This design was run with modified .lib files in place of the original ASAP7 PDK's. Gate delays, capacitances and power were changed (see the excerpt below), so these are not the results of the original ASAP7. The PDK's .lef, .gds and wire RC files are unchanged.

**src/rtl/domain_tdm_reg_arbiter_pkg.sv**
```systemverilog
// Shared types for the two-domain TDM register arbiter.
// Holds the slot FSM encoding, the domain tags and the state-to-owner mapping.
package domain_tdm_reg_arbiter_pkg;

   typedef enum logic [1:0] {
      ST_SLOT0   = 2'd0,
      ST_SCRUB01 = 2'd1,
      ST_SLOT1   = 2'd2,
      ST_SCRUB10 = 2'd3
   } slot_state_e;

   localparam logic DOM_L = 1'b0;
   localparam logic DOM_H = 1'b1;

   // A scrub cycle still belongs to the domain whose slot just ended.
   function automatic logic state_domain(input slot_state_e s);
      return (s == ST_SLOT1 || s == ST_SCRUB10) ? DOM_H : DOM_L;
   endfunction

endpackage

```
**src/rtl/domain_tdm_reg_arbiter_if.sv**
```systemverilog
// Request/response bundle between the two domain agents and the shared-register arbiter.
// master = agent side (drives requests), slave = arbiter side.
interface domain_tdm_reg_arbiter_if #(
   parameter int p_nbits = 8
);

   logic               req0_val;
   logic               req0_rdy;
   logic               req0_wen;
   logic [p_nbits-1:0] req0_wdata;
   logic               resp0_val;
   logic [p_nbits-1:0] resp0_rdata;

   logic               req1_val;
   logic               req1_rdy;
   logic               req1_wen;
   logic [p_nbits-1:0] req1_wdata;
   logic               resp1_val;
   logic [p_nbits-1:0] resp1_rdata;

   logic               domain;
   logic               scrub;

   modport master (
      output req0_val, req0_wen, req0_wdata,
      output req1_val, req1_wen, req1_wdata,
      input  req0_rdy, resp0_val, resp0_rdata,
      input  req1_rdy, resp1_val, resp1_rdata,
      input  domain, scrub
   );

   modport slave (
      input  req0_val, req0_wen, req0_wdata,
      input  req1_val, req1_wen, req1_wdata,
      output req0_rdy, resp0_val, resp0_rdata,
      output req1_rdy, resp1_val, resp1_rdata,
      output domain, scrub
   );

endinterface

```
**src/rtl/domain_tdm_reg_arbiter_domain_slot_timer.sv**
```systemverilog
// Free-running slot schedule: SLOT0 -> SCRUB01 -> SLOT1 -> SCRUB10, never looking at traffic.
// Reports the current state, owning domain, last-cycle-of-slot flag and scrub flag.
module domain_slot_timer
   import domain_tdm_reg_arbiter_pkg::*;
#(
   parameter int p_slot_cycles = 4
) (
   input  logic        clk,
   input  logic        reset,
   output slot_state_e state,
   output logic        domain,
   output logic        slot_last,
   output logic        scrub
);

   localparam int CW = (p_slot_cycles > 1) ? $clog2(p_slot_cycles) : 1;
   localparam logic [CW-1:0] LAST = CW'(p_slot_cycles - 1);

   slot_state_e   state_q, state_d;
   logic [CW-1:0] cnt_q, cnt_d;

   always_ff @(posedge clk or negedge reset) begin
      if (!reset) begin
         state_q <= ST_SLOT0;
         cnt_q   <= '0;
      end else begin
         state_q <= state_d;
         cnt_q   <= cnt_d;
      end
   end

   // The counter is zero on entry to every slot because scrub states clear it.
   always_comb begin
      state_d   = state_q;
      cnt_d     = '0;
      slot_last = 1'b0;
      scrub     = 1'b0;
      case (state_q)
         ST_SLOT0: begin
            slot_last = (cnt_q == LAST);
            if (slot_last) state_d = ST_SCRUB01;
            else           cnt_d   = cnt_q + CW'(1);
         end
         ST_SCRUB01: begin
            scrub   = 1'b1;
            state_d = ST_SLOT1;
         end
         ST_SLOT1: begin
            slot_last = (cnt_q == LAST);
            if (slot_last) state_d = ST_SCRUB10;
            else           cnt_d   = cnt_q + CW'(1);
         end
         ST_SCRUB10: begin
            scrub   = 1'b1;
            state_d = ST_SLOT0;
         end
         default: state_d = ST_SLOT0;
      endcase
   end

   assign state  = state_q;
   assign domain = state_domain(state_q);

endmodule

```
**src/rtl/domain_tdm_reg_arbiter.sv**
```systemverilog
// One shared register time-shared between an L and an H domain agent on a fixed schedule.
// Every slot is followed by a scrub cycle that wipes the register and response state.
module domain_tdm_reg_arbiter
   import domain_tdm_reg_arbiter_pkg::*;
#(
   parameter int                 p_nbits       = 8,
   parameter int                 p_slot_cycles = 4,
   parameter logic [p_nbits-1:0] p_reset_value = '0
) (
   input logic                     clk,
   input logic                     reset,
   domain_tdm_reg_arbiter_if.slave bus
);

   slot_state_e        state;
   logic               domain;
   logic               slot_last;
   logic               scrub;

   logic               open;
   logic               rdy0, rdy1;
   logic               hs0, hs1;
   logic               rd0, rd1;
   logic               wr_en;
   logic [p_nbits-1:0] wr_data;

   logic [p_nbits-1:0] store;
   logic               resp0_val_p1, resp1_val_p1;
   logic [p_nbits-1:0] resp0_rdata_p1, resp1_rdata_p1;

   domain_slot_timer #(
      .p_slot_cycles (p_slot_cycles)
   ) u_timer (
      .clk       (clk),
      .reset     (reset),
      .state     (state),
      .domain    (domain),
      .slot_last (slot_last),
      .scrub     (scrub)
   );

   // Closing the window one cycle early keeps every read response inside its own slot.
   assign open = (state == ST_SLOT0 || state == ST_SLOT1) && !slot_last;
   assign rdy0 = open && (domain == DOM_L);
   assign rdy1 = open && (domain == DOM_H);

   assign hs0 = bus.req0_val && rdy0;
   assign hs1 = bus.req1_val && rdy1;
   assign rd0 = hs0 && !bus.req0_wen;
   assign rd1 = hs1 && !bus.req1_wen;

   always_comb begin
      wr_en   = 1'b0;
      wr_data = bus.req0_wdata;
      if (hs0 && bus.req0_wen) begin
         wr_en = 1'b1;
      end else if (hs1 && bus.req1_wen) begin
         wr_en   = 1'b1;
         wr_data = bus.req1_wdata;
      end
   end

   always_ff @(posedge clk or negedge reset) begin
      if (!reset) begin
         store <= p_reset_value;
      end else if (scrub) begin
         store <= p_reset_value;
      end else if (wr_en) begin
         store <= wr_data;
      end
   end

   // Response stage: one cycle after a read handshake, zeroed data when idle.
   always_ff @(posedge clk or negedge reset) begin
      if (!reset) begin
         resp0_val_p1   <= 1'b0;
         resp0_rdata_p1 <= '0;
         resp1_val_p1   <= 1'b0;
         resp1_rdata_p1 <= '0;
      end else if (scrub) begin
         resp0_val_p1   <= 1'b0;
         resp0_rdata_p1 <= '0;
         resp1_val_p1   <= 1'b0;
         resp1_rdata_p1 <= '0;
      end else begin
         resp0_val_p1   <= rd0;
         resp0_rdata_p1 <= rd0 ? store : '0;
         resp1_val_p1   <= rd1;
         resp1_rdata_p1 <= rd1 ? store : '0;
      end
   end

   assign bus.req0_rdy    = rdy0;
   assign bus.req1_rdy    = rdy1;
   assign bus.resp0_val   = resp0_val_p1;
   assign bus.resp0_rdata = resp0_rdata_p1;
   assign bus.resp1_val   = resp1_val_p1;
   assign bus.resp1_rdata = resp1_rdata_p1;
   assign bus.domain      = domain;
   assign bus.scrub       = scrub;

   a_single_grant: assert property (@(posedge clk) disable iff (!reset) !(hs0 && hs1));
   a_resp0_quiet:  assert property (@(posedge clk) disable iff (!reset)
                                    !resp0_val_p1 |-> (resp0_rdata_p1 == '0));
   a_resp1_quiet:  assert property (@(posedge clk) disable iff (!reset)
                                    !resp1_val_p1 |-> (resp1_rdata_p1 == '0));
   a_no_resp_in_scrub: assert property (@(posedge clk) disable iff (!reset)
                                        scrub |-> !(resp0_val_p1 || resp1_val_p1));

endmodule

```
**src/flat_wrapper.sv**
```systemverilog
// flat-port wrapper written by rule: the top's interface ports become plain ports
module domain_tdm_reg_arbiter_flat import domain_tdm_reg_arbiter_pkg::*;
#(
   parameter int                 p_nbits       = 8,
   parameter int                 p_slot_cycles = 4,
   parameter logic [p_nbits-1:0] p_reset_value = '0
)
  (clk, reset, bus_req0_val, bus_req0_wen, bus_req0_wdata, bus_req1_val, bus_req1_wen, bus_req1_wdata, bus_req0_rdy, bus_resp0_val, bus_resp0_rdata, bus_req1_rdy, bus_resp1_val, bus_resp1_rdata, bus_domain, bus_scrub);
  domain_tdm_reg_arbiter_if #(.p_nbits(p_nbits)) bus_i ();
  input logic clk;
  input logic reset;
  input wire logic [$bits(bus_i.req0_val)-1:0] bus_req0_val;
  input wire logic [$bits(bus_i.req0_wen)-1:0] bus_req0_wen;
  input wire logic [$bits(bus_i.req0_wdata)-1:0] bus_req0_wdata;
  input wire logic [$bits(bus_i.req1_val)-1:0] bus_req1_val;
  input wire logic [$bits(bus_i.req1_wen)-1:0] bus_req1_wen;
  input wire logic [$bits(bus_i.req1_wdata)-1:0] bus_req1_wdata;
  output wire logic [$bits(bus_i.req0_rdy)-1:0] bus_req0_rdy;
  output wire logic [$bits(bus_i.resp0_val)-1:0] bus_resp0_val;
  output wire logic [$bits(bus_i.resp0_rdata)-1:0] bus_resp0_rdata;
  output wire logic [$bits(bus_i.req1_rdy)-1:0] bus_req1_rdy;
  output wire logic [$bits(bus_i.resp1_val)-1:0] bus_resp1_val;
  output wire logic [$bits(bus_i.resp1_rdata)-1:0] bus_resp1_rdata;
  output wire logic [$bits(bus_i.domain)-1:0] bus_domain;
  output wire logic [$bits(bus_i.scrub)-1:0] bus_scrub;
  assign bus_i.req0_val = bus_req0_val;
  assign bus_i.req0_wen = bus_req0_wen;
  assign bus_i.req0_wdata = bus_req0_wdata;
  assign bus_i.req1_val = bus_req1_val;
  assign bus_i.req1_wen = bus_req1_wen;
  assign bus_i.req1_wdata = bus_req1_wdata;
  assign bus_req0_rdy = bus_i.req0_rdy;
  assign bus_resp0_val = bus_i.resp0_val;
  assign bus_resp0_rdata = bus_i.resp0_rdata;
  assign bus_req1_rdy = bus_i.req1_rdy;
  assign bus_resp1_val = bus_i.resp1_val;
  assign bus_resp1_rdata = bus_i.resp1_rdata;
  assign bus_domain = bus_i.domain;
  assign bus_scrub = bus_i.scrub;
  domain_tdm_reg_arbiter #(.p_nbits(p_nbits), .p_slot_cycles(p_slot_cycles), .p_reset_value(p_reset_value)) u_core (.clk(clk), .reset(reset), .bus(bus_i));
endmodule
```
**config.mk**
```make
export PLATFORM = asap7
export DESIGN_NAME = domain_tdm_reg_arbiter_flat
export DESIGN_NICKNAME = d
export VERILOG_FILES = /design/src/rtl/domain_tdm_reg_arbiter_pkg.sv /design/src/rtl/domain_tdm_reg_arbiter_if.sv /design/src/rtl/domain_tdm_reg_arbiter_domain_slot_timer.sv /design/src/rtl/domain_tdm_reg_arbiter.sv /design/src/flat_wrapper.sv
export SDC_FILE = /design/constraint.sdc
export NUM_CORES = 1
export LEC_CHECK = 0
export BUFFER_PORTS_ARGS = -buffer_cell BUFx3_ASAP7_75t_R
export CORE_MARGIN = 1
export CORE_UTILIZATION = 35
export CORNER = TC
export DETAILED_ROUTE_END_ITERATION = 16
export MAX_ROUTING_LAYER = M5
export PLACE_DENSITY = 0.64
export SLEW_MARGIN = 20
export SYNTH_ARGS = -nofsm -noshare
export SYNTH_HDL_FRONTEND = slang
export SYNTH_SLANG_ARGS = --single-unit
export TC_NLDM_LIB_FILES = /design/modified/asap7sc7p5t_AO_RVT_TT_nldm_211120.lib /design/modified/asap7sc7p5t_INVBUF_RVT_TT_nldm_220122.lib /design/modified/asap7sc7p5t_OA_RVT_TT_nldm_211120.lib /design/modified/asap7sc7p5t_SIMPLE_RVT_TT_nldm_211120.lib /design/modified/asap7sc7p5t_SEQ_RVT_TT_nldm_220123.lib
```
**constraint.sdc**
```tcl
# times in ps, capacitances in fF
create_clock -name clk -period 240 [get_ports clk]
set_input_delay 12 -clock clk [delete_from_list [all_inputs] [get_ports clk]]
set_output_delay 12 -clock clk [all_outputs]
set_load 0.5 [all_outputs]
```
**asap7_excerpts/config.mk**
```make
# Some lines of asap7/config.mk
# A value set with ?= is a default, which the design's own settings replace.
export DONT_USE_CELLS          = *x1p*_ASAP7* *xp*_ASAP7*
export DONT_USE_CELLS          += SDF* ICG*
export MIN_ROUTING_LAYER       ?= M2
export MIN_CLK_ROUTING_LAYER   ?= M4
export MAX_ROUTING_LAYER       ?= M7
```
**asap7_excerpts/tech.lef**
```lef
# Some lines of asap7/lef/asap7_tech_1x_201209.lef
LAYER M1
  TYPE ROUTING ;
  DIRECTION VERTICAL ;
  PITCH 0.036 ;
  WIDTH 0.018 ;
END M1
LAYER M2
  TYPE ROUTING ;
  DIRECTION HORIZONTAL ;
  WIDTH 0.018 ;
  PITCH 0.045 0.036 ;
END M2
LAYER M3
  TYPE ROUTING ;
  DIRECTION VERTICAL ;
  PITCH 0.036 ;
  WIDTH 0.018 ;
END M3
LAYER M4
  TYPE ROUTING ;
  DIRECTION HORIZONTAL ;
  PITCH 0.048 ;
  WIDTH 0.024 ;
END M4
LAYER M5
  TYPE ROUTING ;
  DIRECTION VERTICAL ;
  PITCH 0.048 ;
  WIDTH 0.024 ;
END M5
LAYER M6
  TYPE ROUTING ;
  DIRECTION HORIZONTAL ;
  PITCH 0.064 ;
  WIDTH 0.032 ;
END M6
LAYER M7
  TYPE ROUTING ;
  DIRECTION VERTICAL ;
  PITCH 0.064 ;
  WIDTH 0.032 ;
  TYPE ROUTING ;
  DIRECTION VERTICAL ;
END M7
# Some lines of asap7/lef/asap7sc7p5t_28_R_1x_220121a.lef
SITE asap7sc7p5t
  CLASS CORE ;
  SIZE 0.054 BY 0.270 ;
END asap7sc7p5t
```
**asap7_excerpts/setRC.tcl**
```tcl
# Some lines of asap7/setRC.tcl
# Resistance in kohm and capacitance in fF, per um of wire. Final timing uses extracted values instead.
set_layer_rc -layer M2 -resistance 4.62311E-02 -capacitance 1.84542E-01
set_layer_rc -layer M3 -resistance 3.63251E-02 -capacitance 1.53955E-01
set_layer_rc -layer M4 -resistance 2.03083E-02 -capacitance 1.89434E-01
set_layer_rc -layer M5 -resistance 1.93005E-02 -capacitance 1.71593E-01
set_layer_rc -layer M6 -resistance 1.18619E-02 -capacitance 1.76146E-01
set_layer_rc -layer M7 -resistance 1.25311E-02 -capacitance 1.47030E-01
set_wire_rc -signal -resistance 3.23151E-02 -capacitance 1.73323E-01
set_wire_rc -clock -resistance 5.13971E-02 -capacitance 1.44549E-01
```
**asap7_excerpts/modified/cells.lib**
```liberty
/* modified .lib: these are not the original PDK's values */
/* An excerpt, not the whole library; the values are the modified ones that the flow read. It holds,
   for a selection of cell families, the type with the most instances after synthesis (run 1). Some
   cells of the worst setup path after synthesis (run 1) are included. Some of that path's arcs have
   their delay table, with only the index points near the path's slews and loads. Of an arc's
   conditions, only those that set its delay on the path are kept. Further tables are examples, with
   their first few index points only. All files have the units and conditions of the first. Other
   cells, attributes and tables are omitted. */
/* /design/modified/asap7sc7p5t_AO_RVT_TT_nldm_211120.lib (modified) */
library (asap7sc7p5t_AO_RVT_TT_nldm_211120) {
  delay_model : table_lookup;
  capacitive_load_unit (1,ff);
  leakage_power_unit : "1pW";
  time_unit : "1ps";
  voltage_unit : "1V";
  nom_voltage : 0.7;
  lu_table_template (delay_template_7x7_x1) {
    variable_1 : input_net_transition;
    variable_2 : total_output_net_capacitance;
  }
  cell (AO21x2_ASAP7_75t_R) {
    area : 0.10206;
    pin (Y) {
      direction : output;
      function : "(A1 * A2) + (B)";
      timing () {
        related_pin : "A2";
        timing_sense : positive_unate;
        timing_type : combinational;
        cell_fall (delay_template_7x7_x1) {
          index_1 ("5, 10, 20, 40");
          index_2 ("1.44, 2.88, 5.76");
          values ( \
            "22.8293, 26.1729, 31.7123", \
            "24.2076, 27.575, 33.1534", \
            "27.1625, 30.5178, 36.0642", \
            "32.9326, 36.2761, 41.803" \
          );
        }
      }
    }
    pin (A1) {
      direction : input;
      capacitance : 0.60641;
      rise_capacitance : 0.60641;
      fall_capacitance : 0.598155;
    }
    pin (A2) {
      direction : input;
      capacitance : 0.623262;
      rise_capacitance : 0.623262;
      fall_capacitance : 0.622824;
    }
    pin (B) {
      direction : input;
      capacitance : 0.623966;
      rise_capacitance : 0.616075;
      fall_capacitance : 0.623966;
    }
  }
  cell (AO22x2_ASAP7_75t_R) {
    area : 0.1458;
    leakage_power () {
      value : 243.135;
    }
    pin (Y) {
      direction : output;
      function : "(A1 * A2) + (B1 * B2)";
      timing () {
        related_pin : "A2";
        timing_sense : positive_unate;
        timing_type : combinational;
        when : "(A1 * !B1 * B2)";
        cell_rise (delay_template_7x7_x1) {
          index_1 ("20, 40, 80");
          index_2 ("1.44, 2.88");
          values ( \
            "26.3363, 30.0316", \
            "31.9527, 35.688", \
            "39.8718, 43.6964" \
          );
        }
      }
    }
    pin (A1) {
      direction : input;
      capacitance : 0.556111;
      rise_capacitance : 0.556111;
      fall_capacitance : 0.554971;
    }
    pin (A2) {
      direction : input;
      capacitance : 0.608959;
      rise_capacitance : 0.601806;
      fall_capacitance : 0.608959;
    }
    pin (B1) {
      direction : input;
      capacitance : 0.595259;
      rise_capacitance : 0.595259;
      fall_capacitance : 0.586141;
    }
    pin (B2) {
      direction : input;
      capacitance : 0.637531;
      rise_capacitance : 0.637498;
      fall_capacitance : 0.637531;
    }
  }
}
/* /design/modified/asap7sc7p5t_INVBUF_RVT_TT_nldm_220122.lib (modified) */
library (asap7sc7p5t_INVBUF_RVT_TT_nldm_211120) {
  lu_table_template (delay_template_7x7_x1) {
    variable_1 : input_net_transition;
    variable_2 : total_output_net_capacitance;
  }
  power_lut_template (power_template_7x7_x1) {
    variable_1 : input_transition_time;
    variable_2 : total_output_net_capacitance;
  }
  cell (BUFx2_ASAP7_75t_R) {
    area : 0.0729;
    leakage_power () {
      value : 180.082;
    }
    pin (Y) {
      direction : output;
      function : "A";
      timing () {
        related_pin : "A";
        timing_sense : positive_unate;
        timing_type : combinational;
        cell_rise (delay_template_7x7_x1) {
          index_1 ("5, 10");
          index_2 ("1.44, 2.88");
          values ( \
            "15.2538, 18.2403", \
            "16.855, 19.7787" \
          );
        }
      }
    }
    pin (A) {
      direction : input;
      capacitance : 0.507565;
      rise_capacitance : 0.507565;
      fall_capacitance : 0.507518;
    }
  }
  cell (INVx1_ASAP7_75t_R) {
    area : 0.04374;
    leakage_power () {
      value : 50.6472;
    }
    pin (Y) {
      direction : output;
      function : "!A";
      timing () {
        related_pin : "A";
        timing_sense : negative_unate;
        timing_type : combinational;
        cell_rise (delay_template_7x7_x1) {
          index_1 ("5, 10, 20");
          index_2 ("0.72, 1.44");
          values ( \
            "7.45972, 10.6286", \
            "9.39531, 12.5452", \
            "12.5207, 16.4901" \
          );
        }
      }
      internal_power () {
        related_pin : "A";
        rise_power (power_template_7x7_x1) {
          index_1 ("5, 10");
          index_2 ("0.72, 1.44, 2.88");
          values ( \
            "0.176285, 0.180898, 0.184014", \
            "0.168544, 0.172895, 0.174228" \
          );
        }
      }
    }
    pin (A) {
      direction : input;
      capacitance : 0.68812;
      rise_capacitance : 0.68812;
      fall_capacitance : 0.687808;
    }
  }
}
/* /design/modified/asap7sc7p5t_OA_RVT_TT_nldm_211120.lib (modified) */
library (asap7sc7p5t_OA_RVT_TT_nldm_211120) {
  lu_table_template (delay_template_7x7_x1) {
    variable_1 : input_net_transition;
    variable_2 : total_output_net_capacitance;
  }
  cell (OA211x2_ASAP7_75t_R) {
    area : 0.11664;
    leakage_power () {
      value : 163.199;
    }
    pin (Y) {
      direction : output;
      function : "(A1 * B * C) + (A2 * B * C)";
      timing () {
        related_pin : "C";
        timing_sense : positive_unate;
        timing_type : combinational;
        when : "(A1 * A2 * B)";
        cell_fall (delay_template_7x7_x1) {
          index_1 ("20, 40, 80");
          index_2 ("1.44, 2.88, 5.76");
          values ( \
            "44.6302, 48.9488, 55.7436", \
            "52.7604, 57.0726, 63.9091", \
            "67.9368, 72.3191, 79.1678" \
          );
        }
      }
    }
    pin (A1) {
      direction : input;
      capacitance : 0.590591;
      rise_capacitance : 0.584579;
      fall_capacitance : 0.590591;
    }
    pin (A2) {
      direction : input;
      capacitance : 0.625459;
      rise_capacitance : 0.625148;
      fall_capacitance : 0.625459;
    }
    pin (B) {
      direction : input;
      capacitance : 0.476513;
      rise_capacitance : 0.476513;
      fall_capacitance : 0.468934;
    }
    pin (C) {
      direction : input;
      capacitance : 0.489389;
      rise_capacitance : 0.489389;
      fall_capacitance : 0.478986;
    }
  }
}
/* /design/modified/asap7sc7p5t_SIMPLE_RVT_TT_nldm_211120.lib (modified) */
library (asap7sc7p5t_SIMPLE_RVT_TT_nldm_211120) {
  lu_table_template (delay_template_7x7_x1) {
    variable_1 : input_net_transition;
    variable_2 : total_output_net_capacitance;
  }
  power_lut_template (power_template_7x7_x1) {
    variable_1 : input_transition_time;
    variable_2 : total_output_net_capacitance;
  }
  cell (AND2x2_ASAP7_75t_R) {
    area : 0.08748;
    leakage_power () {
      value : 175.25;
    }
    pin (Y) {
      direction : output;
      function : "(A * B)";
      timing () {
        related_pin : "A";
        timing_sense : positive_unate;
        timing_type : combinational;
        cell_rise (delay_template_7x7_x1) {
          index_1 ("5, 10, 20");
          index_2 ("1.44, 2.88");
          values ( \
            "15.8935, 18.8242", \
            "16.8842, 19.8061", \
            "18.7724, 21.6893" \
          );
        }
      }
    }
    pin (A) {
      direction : input;
      capacitance : 0.517159;
      rise_capacitance : 0.517159;
      fall_capacitance : 0.50301;
    }
    pin (B) {
      direction : input;
      capacitance : 0.563165;
      rise_capacitance : 0.562847;
      fall_capacitance : 0.563165;
    }
  }
  cell (NOR2x1_ASAP7_75t_R) {
    area : 0.08748;
    leakage_power () {
      value : 96.8341;
    }
    pin (Y) {
      direction : output;
      function : "(!A * !B)";
      internal_power () {
        related_pin : "B";
        rise_power (power_template_7x7_x1) {
          index_1 ("5, 10");
          index_2 ("0.72, 1.44, 2.88");
          values ( \
            "0.323875, 0.330222, 0.334783", \
            "0.313607, 0.323374, 0.326083" \
          );
        }
      }
    }
    pin (A) {
      direction : input;
      capacitance : 1.00136;
      rise_capacitance : 0.963743;
      fall_capacitance : 1.00136;
    }
    pin (B) {
      direction : input;
      capacitance : 1.01718;
      rise_capacitance : 1.01718;
      fall_capacitance : 1.01471;
    }
  }
  cell (NOR2x2_ASAP7_75t_R) {
    area : 0.1458;
    pin (Y) {
      direction : output;
      function : "(!A * !B)";
      timing () {
        related_pin : "B";
        timing_sense : negative_unate;
        timing_type : combinational;
        cell_rise (delay_template_7x7_x1) {
          index_1 ("10, 20, 40");
          index_2 ("1.44, 2.88, 5.76");
          values ( \
            "8.50623, 11.0711, 16.0387", \
            "10.6883, 13.7686, 18.7374", \
            "13.6075, 17.6263, 24.0361" \
          );
        }
      }
    }
    pin (A) {
      direction : input;
      capacitance : 1.93079;
      rise_capacitance : 1.86264;
      fall_capacitance : 1.93079;
    }
    pin (B) {
      direction : input;
      capacitance : 2.05083;
      rise_capacitance : 2.05083;
      fall_capacitance : 2.04352;
    }
  }
  cell (OR4x1_ASAP7_75t_R) {
    area : 0.10206;
    leakage_power () {
      value : 71.9498;
    }
    pin (Y) {
      direction : output;
      function : "(A) + (B) + (C) + (D)";
      timing () {
        related_pin : "A";
        timing_sense : positive_unate;
        timing_type : combinational;
        cell_rise (delay_template_7x7_x1) {
          index_1 ("5, 10, 20");
          index_2 ("0.72, 1.44, 2.88");
          values ( \
            "10.6622, 13.0841, 17.6843", \
            "12.0012, 14.4117, 19.0161", \
            "14.304, 16.7158, 21.3263" \
          );
        }
      }
    }
    pin (A) {
      direction : input;
      capacitance : 0.649831;
      rise_capacitance : 0.649831;
      fall_capacitance : 0.645823;
    }
    pin (B) {
      direction : input;
      capacitance : 0.601522;
      rise_capacitance : 0.589771;
      fall_capacitance : 0.601522;
    }
    pin (C) {
      direction : input;
      capacitance : 0.597077;
      rise_capacitance : 0.585362;
      fall_capacitance : 0.597077;
    }
    pin (D) {
      direction : input;
      capacitance : 0.618283;
      rise_capacitance : 0.604723;
      fall_capacitance : 0.618283;
    }
  }
  cell (TIEHIx1_ASAP7_75t_R) {
    area : 0.04374;
    leakage_power () {
      value : 1.09604;
    }
    pin (H) {
      direction : output;
      function : "1";
    }
  }
  cell (XOR2x2_ASAP7_75t_R) {
    area : 0.16038;
    leakage_power () {
      value : 277.582;
    }
    pin (Y) {
      direction : output;
      function : "(A * !B) + (!A * B)";
      timing () {
        related_pin : "A";
        timing_sense : positive_unate;
        timing_type : combinational;
        when : "!B";
        cell_rise (delay_template_7x7_x1) {
          index_1 ("5, 10");
          index_2 ("1.44, 2.88");
          values ( \
            "18.5898, 21.7426", \
            "19.5633, 22.7139" \
          );
        }
      }
    }
    pin (A) {
      direction : input;
      capacitance : 0.865587;
      rise_capacitance : 0.788798;
      fall_capacitance : 0.865587;
    }
    pin (B) {
      direction : input;
      capacitance : 0.913709;
      rise_capacitance : 0.913709;
      fall_capacitance : 0.906477;
    }
  }
}
/* /design/modified/asap7sc7p5t_SEQ_RVT_TT_nldm_220123.lib (modified) */
library (asap7sc7p5t_SEQ_RVT_TT_nldm_220123) {
  lu_table_template (delay_template_7x7) {
    variable_1 : input_net_transition;
    variable_2 : total_output_net_capacitance;
  }
  power_lut_template (passive_power_template_7x1) {
    variable_1 : input_transition_time;
  }
  cell (DFFASRHQNx1_ASAP7_75t_R) {
    area : 0.37908;
    leakage_power () {
      value : 297.212;
    }
    pin (QN) {
      direction : output;
      function : "IQN";
      timing () {
        related_pin : "CLK";
        timing_sense : non_unate;
        timing_type : rising_edge;
        cell_fall (delay_template_7x7) {
          index_1 ("5, 10, 20");
          index_2 ("2.88, 5.76");
          values ( \
            "69.2326, 83.0647", \
            "71.0138, 84.8457", \
            "74.4754, 88.3098" \
          );
        }
      }
    }
    pin (CLK) {
      direction : input;
      capacitance : 0.657317;
      rise_capacitance : 0.657317;
      fall_capacitance : 0.654756;
      internal_power () {
        when : "(!D * !RESETN * !SETN * !QN)";
        rise_power (passive_power_template_7x1) {
          index_1 ("5, 10, 20");
          values ( \
            "0.301726, 0.298442, 0.292928" \
          );
        }
      }
    }
    pin (D) {
      direction : input;
      capacitance : 0.797584;
      rise_capacitance : 0.797584;
      fall_capacitance : 0.793432;
    }
    pin (RESETN) {
      direction : input;
      capacitance : 1.0505;
      rise_capacitance : 1.0505;
      fall_capacitance : 1.047;
    }
    pin (SETN) {
      direction : input;
      capacitance : 1.53282;
      rise_capacitance : 1.52968;
      fall_capacitance : 1.53282;
    }
    ff (IQN,IQNN) {
      clear : "!SETN";
      clocked_on : "CLK";
      next_state : "!D";
      preset : "!RESETN";
    }
  }
}
```
# results with the modified .lib
The excerpt's cells in the synthesized netlist (run 1)
{ "synth_cell_usage": {"columns": ["cell", "count", "area_um2"], "rows": [
  ["INVx1", 32, 1.400],
  ["DFFASRHQNx1", 30, 11.372],
  ["NOR2x1", 16, 1.400],
  ["AO22x2", 8, 1.166],
  ["AND2x2", 4, 0.350],
  ["BUFx2", 3, 0.219],
  ["XOR2x2", 2, 0.321],
  ["OR4x1", 2, 0.204],
  ["NOR2x2", 1, 0.146],
  ["OA211x2", 1, 0.117],
  ["AO21x2", 1, 0.102],
  ["TIEHIx1", 1, 0.044],
  ["other types (6)", 14, 1.837],
  ["total", 115, 18.677]
]} }

Cell delays on the worst setup path before layout (run 1)
No wires, ideal clock.
{ "synth_launch": {"path_type": "flip-flop to flip-flop", "launch_clk_at_ps": 0.0} }
{ "synth_arcs": {"columns": ["cell", "arc", "edge_in_out", "in_slew_ps", "fanout", "load_cap_fF", "cell_delay_ps", "t_out_ps"], "rows": [
  ["DFFASRHQNx1", "CLK to QN", "rise to fall", 0.0, 5, 3.18, 68.9, 68.9],
  ["OA211x2", "C to Y", "fall to fall", 41.3, 1, 0.62, 50.8, 119.7],
  ["AO21x2", "A2 to Y", "fall to fall", 13.6, 9, 5.46, 33.6, 153.3],
  ["NOR2x2", "B to Y", "fall to rise", 23.8, 8, 4.81, 18.0, 171.3],
  ["AO22x2", "A2 to Y", "rise to rise", 24.2, 1, 0.80, 25.9, 197.2]
]} }
{ "synth_capture": {"t_arrival_ps": 197.2, "t_required_ps": 219.8, "slack_ps": 22.6} }

# results with the modified .lib
==> results of run 1 <==
cell families (layout without fill, tap and decap cells):
group | Yosys count | after routing | share of synthesized area
AOI/OAI and AO/OA | 20 | 20 | 0.1421
other | 1 | 30 | 0.002342
and+or+nand+nor | 25 | 25 | 0.1272
xor gates and xnor gates | 2 | 2 | 0.01717
buffers and inverters | 37 | 107 | 0.1023
DFF | 30 | 30 | 0.6089
through the flow:
| stage | cell area (sq um) | util | power (mW) | std cells | hold slack, ps |
|---|---|---|---|---|---|
| floorplan | 19.95 | - | 0.1195 | 144 | -9.798 |
| global placement | 25.15 | 0.4951 | 0.1322 | 239 | 27.90 |
| detailed placement | 25.15 | 0.4951 | 0.1322 | 239 | 28.02 |
| CTS | 27.00 | 0.5316 | 0.2252 | 265 | 4.961 |
| global route | 27.09 | 0.5333 | 0.2316 | 266 | 6.137 |
| finish | 27.09 | 0.5333 | 0.2245 | 266 | 4.889 |
per-layer routing:
metal | wire, um | vias to the layer above
M1 | - | 516
M2 | 109 | 669
M3 | 163 | 77
M4 | 39 | 26
M5 | 21 | 0
M6 | 0 | 0
M7 | 0 | -
final cells by class:
class | count | area (sq um)
Fill cell | 275 | 23.71
Sequential cell | 30 | 11.37
Timing Repair Buffer | 67 | 5.599
Multi-Input combinational cell | 47 | 5.351
Tap cell | 52 | 1.516
Inverter | 32 | 1.400
Tie cell | 30 | 1.312
Clock buffer | 5 | 0.3645
Clock inverter | 3 | 0.1750
synthesized netlist by cell type, drive strengths merged:
library cell   n  area (sq um)
XOR2           2        0.3208
OA211          1        0.1166
NOR3           1        0.1604
OR4            2        0.2041
TIEHI          1       0.04374
AND2           4        0.3499
OAI21          1        0.1166
AND4           1        0.1166
DFFASRHQN     30         11.37
AO21           1        0.1021
INV           32         1.400
BUF            5        0.5103
OA21           1        0.1021
NOR2          17         1.545
AO22          16         2.216
how the worst max path moves through the flow:
stage,start,endpoint,slack (ps)
after global placement,u_core.u_timer.cnt_q[0],u_core.bus.resp1_val,23
after floorplan,u_core.u_timer.state[1],u_core.store[0],23
final,u_core.u_timer.state[0],u_core.store[0],7
after detailed placement,u_core.u_timer.cnt_q[0],u_core.bus.resp1_val,23
after global routing,u_core.u_timer.state[1],u_core.store[6],0.4
after CTS,u_core.u_timer.state[1],u_core.store[0],4
repair_timing:
item / 4_1_cts / 5_1_grt
setup endpoints to repair: 0 / 3
resized for setup: 0 / 0
hold buffers: 18 / 0
hold endpoints to repair: 38 / 0
setup buffers: 0 / 1
worst min-delay path, stage by stage:
cell and delay (ps):
BUFx3 12, OR4x1 31, NOR2x1 14
state kept, by name, indices dropped and copies added (netlist names):
signal                  count
u_core.bus.resp1_rdata      8
u_core.u_timer.state        2
u_core.bus.resp0_val        1
u_core.bus.resp0_rdata      8
u_core.bus.resp1_val        1
u_core.store                8
u_core.u_timer.cnt_q        2
placed cells by master, fill, tap and decap left out, drive strengths merged, types with 2 or more instances in the layout:
master,synthesis,layout
INV,32,35
AND2,4,4
TIEHI,1,30
NOR2,17,17
XOR2,2,2
OR4,2,2
AO22,16,16
BUF,5,72
DFFASRHQN,30,30
power breakdown:
group	switching, mW	leakage [nW]	internal, mW
clock network	0.0631	0.602	0.0276
registers	0.00400	4.65	0.104
logic	0.0130	18.9	0.0129
==> flow_summary.ini, run 1 <==
[sta]
finalMaxSlewViolations = 0
finalClockSkew_ps = 4.495
max_slew_margin = 0.5138
fmax_mhz = 4285
setup_tns_ps = 0
finalHoldViolations = 0
fin_crit_ps = 233.4
finalCritPeriodShare = 0.9724
setup_violations = 0
rsz0062_at_grt = no
finalWorstSetupSlack_ps = 6.622
worst_slew_pin_slew_ps = 155.6

[global_route]
m3_usage = 0.1039
grt_pass1_wl_um = 552
grt_remaining_overflow = 0
grt_max_degree = 31
grt_util_all_layers = 0.06597
use_m4 = 0.02954
first_global_vias = 1243
busiest_layer = M3
grtUsagem2 = 0.09272

[worst_hold_path]
whs_endpoint = u_core.bus.resp0_rdata[2]
min_path_cells = 3
min_path_type = input pin to register
min_from = bus_req0_wen

[critical_path]
crit_family = compound AO/OA/AOI/OAI gates
worstReg2RegStart = u_core.u_timer.state[0]
crit_chain = BUFx3, INVx1, AO21x2, AO22x1, BUFx2, AO22x2
worstReg2RegEnd = u_core.store[0]
cpMaxStageDelayCell = DFFASRHQNx1
critPathBufInv = 3
critPathLaunchType = register
crit_type = register to register
slowest_delay_ps = 73
cp-end-kind = register
r2r_cells = 6
arrival_ps = 263
required_ps = 270
crit_cells = 6
crit_fanout = 9
rrSetupSlack_ps = 7

[place]
pre_cts_slack_ps = 23.07
numPortBuffers = 43
gp_congestion = 0.5445
hpwl_um = 254.6

[clocking]
cts_made_buffers = 5
cts_tree = built
insertion_delay_ps = 46
cts.sinks = 30
cts.htree.levels = 2
clk_transition_reported_paths_ps = 32
clockBufferDepth = 2
cts-root-buf = BUFx2

[floorplanning]
row_count = 26
fp.dieW_um = 9.304
die_h_um = 9.304
dieArea_sq_um = 86.56
initial_core_util = 0.3677
core_area_sq_um = 50.80
ios = 44

[synthesis]
syn-cell-area_sq_um = 18.68
yosys_warnings = 1
synth_cells = 115
postSynthAreaPerCell_sq_um = 0.1624
synth_seq_area_share = 0.6089
yosysUniqueCellTypes = 18
ys_seq_elements = 30

[final_layout]
nets = 235
drive_above_1_share = 0.4346
diodes = 0
area_delta_synth_final_pct = 45.04

[flow_run]
drv_cap = 0

[outcome]
outcome = finished, final reports clean

[route]
dr.pass1.iters = 4
drc = 0
drtIter0Drc = 28
routedWlPerCell_um = 1.252
finalWirelength_um = 333
drtAntennaViolNets = 0
routed_via_density = 4.842
num_vias = 1288

[power]
vdd_drop_max_mv = 1.851
p_leak_nw = 24.15
powerDensity_nw_per_um2 = 8287
(Power assumes the default switching activity.)
==> run 2, diff against run 1 <==
- CORE_MARGIN: 1 -> unset
- HOLD_SLACK_MARGIN: unset -> 10.0
# results with the modified .lib
==> flow_summary.ini, run 2 (synthesized netlist as in run 1, its figures left out) <==
[outcome]
outcome = finished, final reports clean

[critical_path]
cp-end-kind = register
arrival_ps = 264
required_ps = 269
critPathBufInv = 3
slowest_delay_ps = 73
crit_family = compound AO/OA/AOI/OAI gates
critPathLaunchType = register
cpMaxStageDelayCell = DFFASRHQNx1
crit_chain = BUFx3, INVx1, AO21x2, AO22x1, BUFx2, AO22x2
crit_fanout = 9
crit_type = register to register

[power]
p_leak_nw = 25.68
powerDensity_nw_per_um2 = 8079
vdd_drop_max_mv = 1.834

[clocking]
cts_resized = 0
cts.htree.levels = 2
cts_tree = built
clockBufferDepth = 2
insertion_delay_ps = 47
cts-root-buf = BUFx2
cts_made_buffers = 5
clk_transition_reported_paths_ps = 33
cts.sinks = 30

[floorplanning]
ios = 44
fp.dieW_um = 9.304
die_h_um = 9.304
row_count = 26
dieArea_sq_um = 86.56
initial_core_util = 0.3677
core_area_sq_um = 50.80

[route]
finalWirelength_um = 363
drc = 0
routed_via_density = 4.901
drtAntennaViolNets = 0
num_vias = 1387
routedWlPerCell_um = 1.283
drtIter0Drc = 29
dr.pass1.iters = 4

[place]
pre_cts_slack_ps = 23.07
place_area_sq_um = 25.15
gp_congestion = 0.5445
numPortBuffers = 43
dp_cells = 239
hpwl_um = 254.6

[sta]
fin_crit_ps = 234.4
setup_violations = 0
max_slew_margin = 0.5166
finalClockSkew_ps = 4.767
worst_slew_pin_slew_ps = 154.7
setup_tns_ps = 0
finalHoldViolations = 0
finalWorstSetupSlack_ps = 5.646
finalMaxSlewViolations = 0
finalCritPeriodShare = 0.9765
rsz0062_at_grt = no
fmax_mhz = 4267

[final_layout]
diodes = 0
layout_common_cells = BUFx3 (49), BUFx2 (39), INVx1 (33)
fill_cells = 276
design_area_sq_um = 28.36
area_delta_synth_final_pct = 51.83
layout_commonest_cell = BUFx3
fin_cells = 283
nets = 252
drive_above_1_share = 0.4719

[global_route]
first_global_vias = 1303
grt_max_degree = 31
grt_util_all_layers = 0.06803
grt_remaining_overflow = 0
grt_pass1_wl_um = 574

[worst_hold_path]
min_path_type = input pin to asynchronous set/reset pin

[flow_run]
drv_cap = 0
run 2: cell count changes in the layout (fill, tap and decap cells not counted):
cell / previous run / this run
BUFx2: 23 / 39
AND4x1: 0 / 1
run 2: power breakdown:
group          switching (mW)  leakage (nW)  total (mW)  internal (mW)
clock network          0.0629         0.602      0.0904         0.0276
registers             0.00404          4.65       0.108          0.104
logic                  0.0143          20.4      0.0307         0.0164
run 2: layout make-up:
type                    instances  area [sq um]  share of cell area
multi-input cells              48         5.453              0.1923
well taps                      52         1.516             0.05347
inverters                      32         1.400             0.04936
flip-flops and latches         30         11.37              0.4010
tie cells                      30         1.312             0.04627
repair buffers                 83         6.765              0.2386
clock inverters                 3        0.1750            0.006170
clock buffers                   5        0.3645             0.01285
run 2: timing repair:
item	CTS	global route
hold buffers	32	2
endpoints found under the hold margin	56	2
setup endpoints to repair	0	3
setup buffers	0	1
run 2: final timing paths:
path	start	endpoint	slack (ps)	cells past startpoint
setup / recovery	u_core.u_timer.state[0]	u_core.store[0]	6	6
hold / removal	reset	u_core.bus.resp0_val	9	3
setup reg to reg	u_core.u_timer.state[0]	u_core.store[0]	6	6
hold reg to reg	u_core.store[5]	u_core.bus.resp0_rdata[5]	60	1
max in group asynchronous	reset	u_core.bus.resp1_rdata[7]	193	3
min in group clk	bus_req1_wdata[1]	u_core.store[1]	12	4
run 2: stage by stage:
| stage | util | power (mW) | hold WS (ps) |
|---|---|---|---|
| after CTS | 0.5517 | 0.2291 | 11.06 |
| after detailed placement | 0.4951 | 0.1322 | 28.02 |
| after floorplan | - | 0.1195 | -9.798 |
| after global placement | 0.4951 | 0.1322 | 27.90 |
| final | 0.5583 | 0.2291 | 8.767 |
| after global routing | 0.5583 | 0.2363 | 10.06 |
run 2: worst reg2reg max path, stage delays in order (launching register included):
cell         delay (ps)
DFFASRHQNx1          73
BUFx3                28
INVx1                21
AO21x2               34
AO22x1               26
BUFx2                16
AO22x2               20
run 2: routing by layer:
metal  GRT usage  wire, um
M2       0.09536       119
M7             -         0
M4       0.02907        43
M5       0.02398        24
M3        0.1079       176
M6             -         0
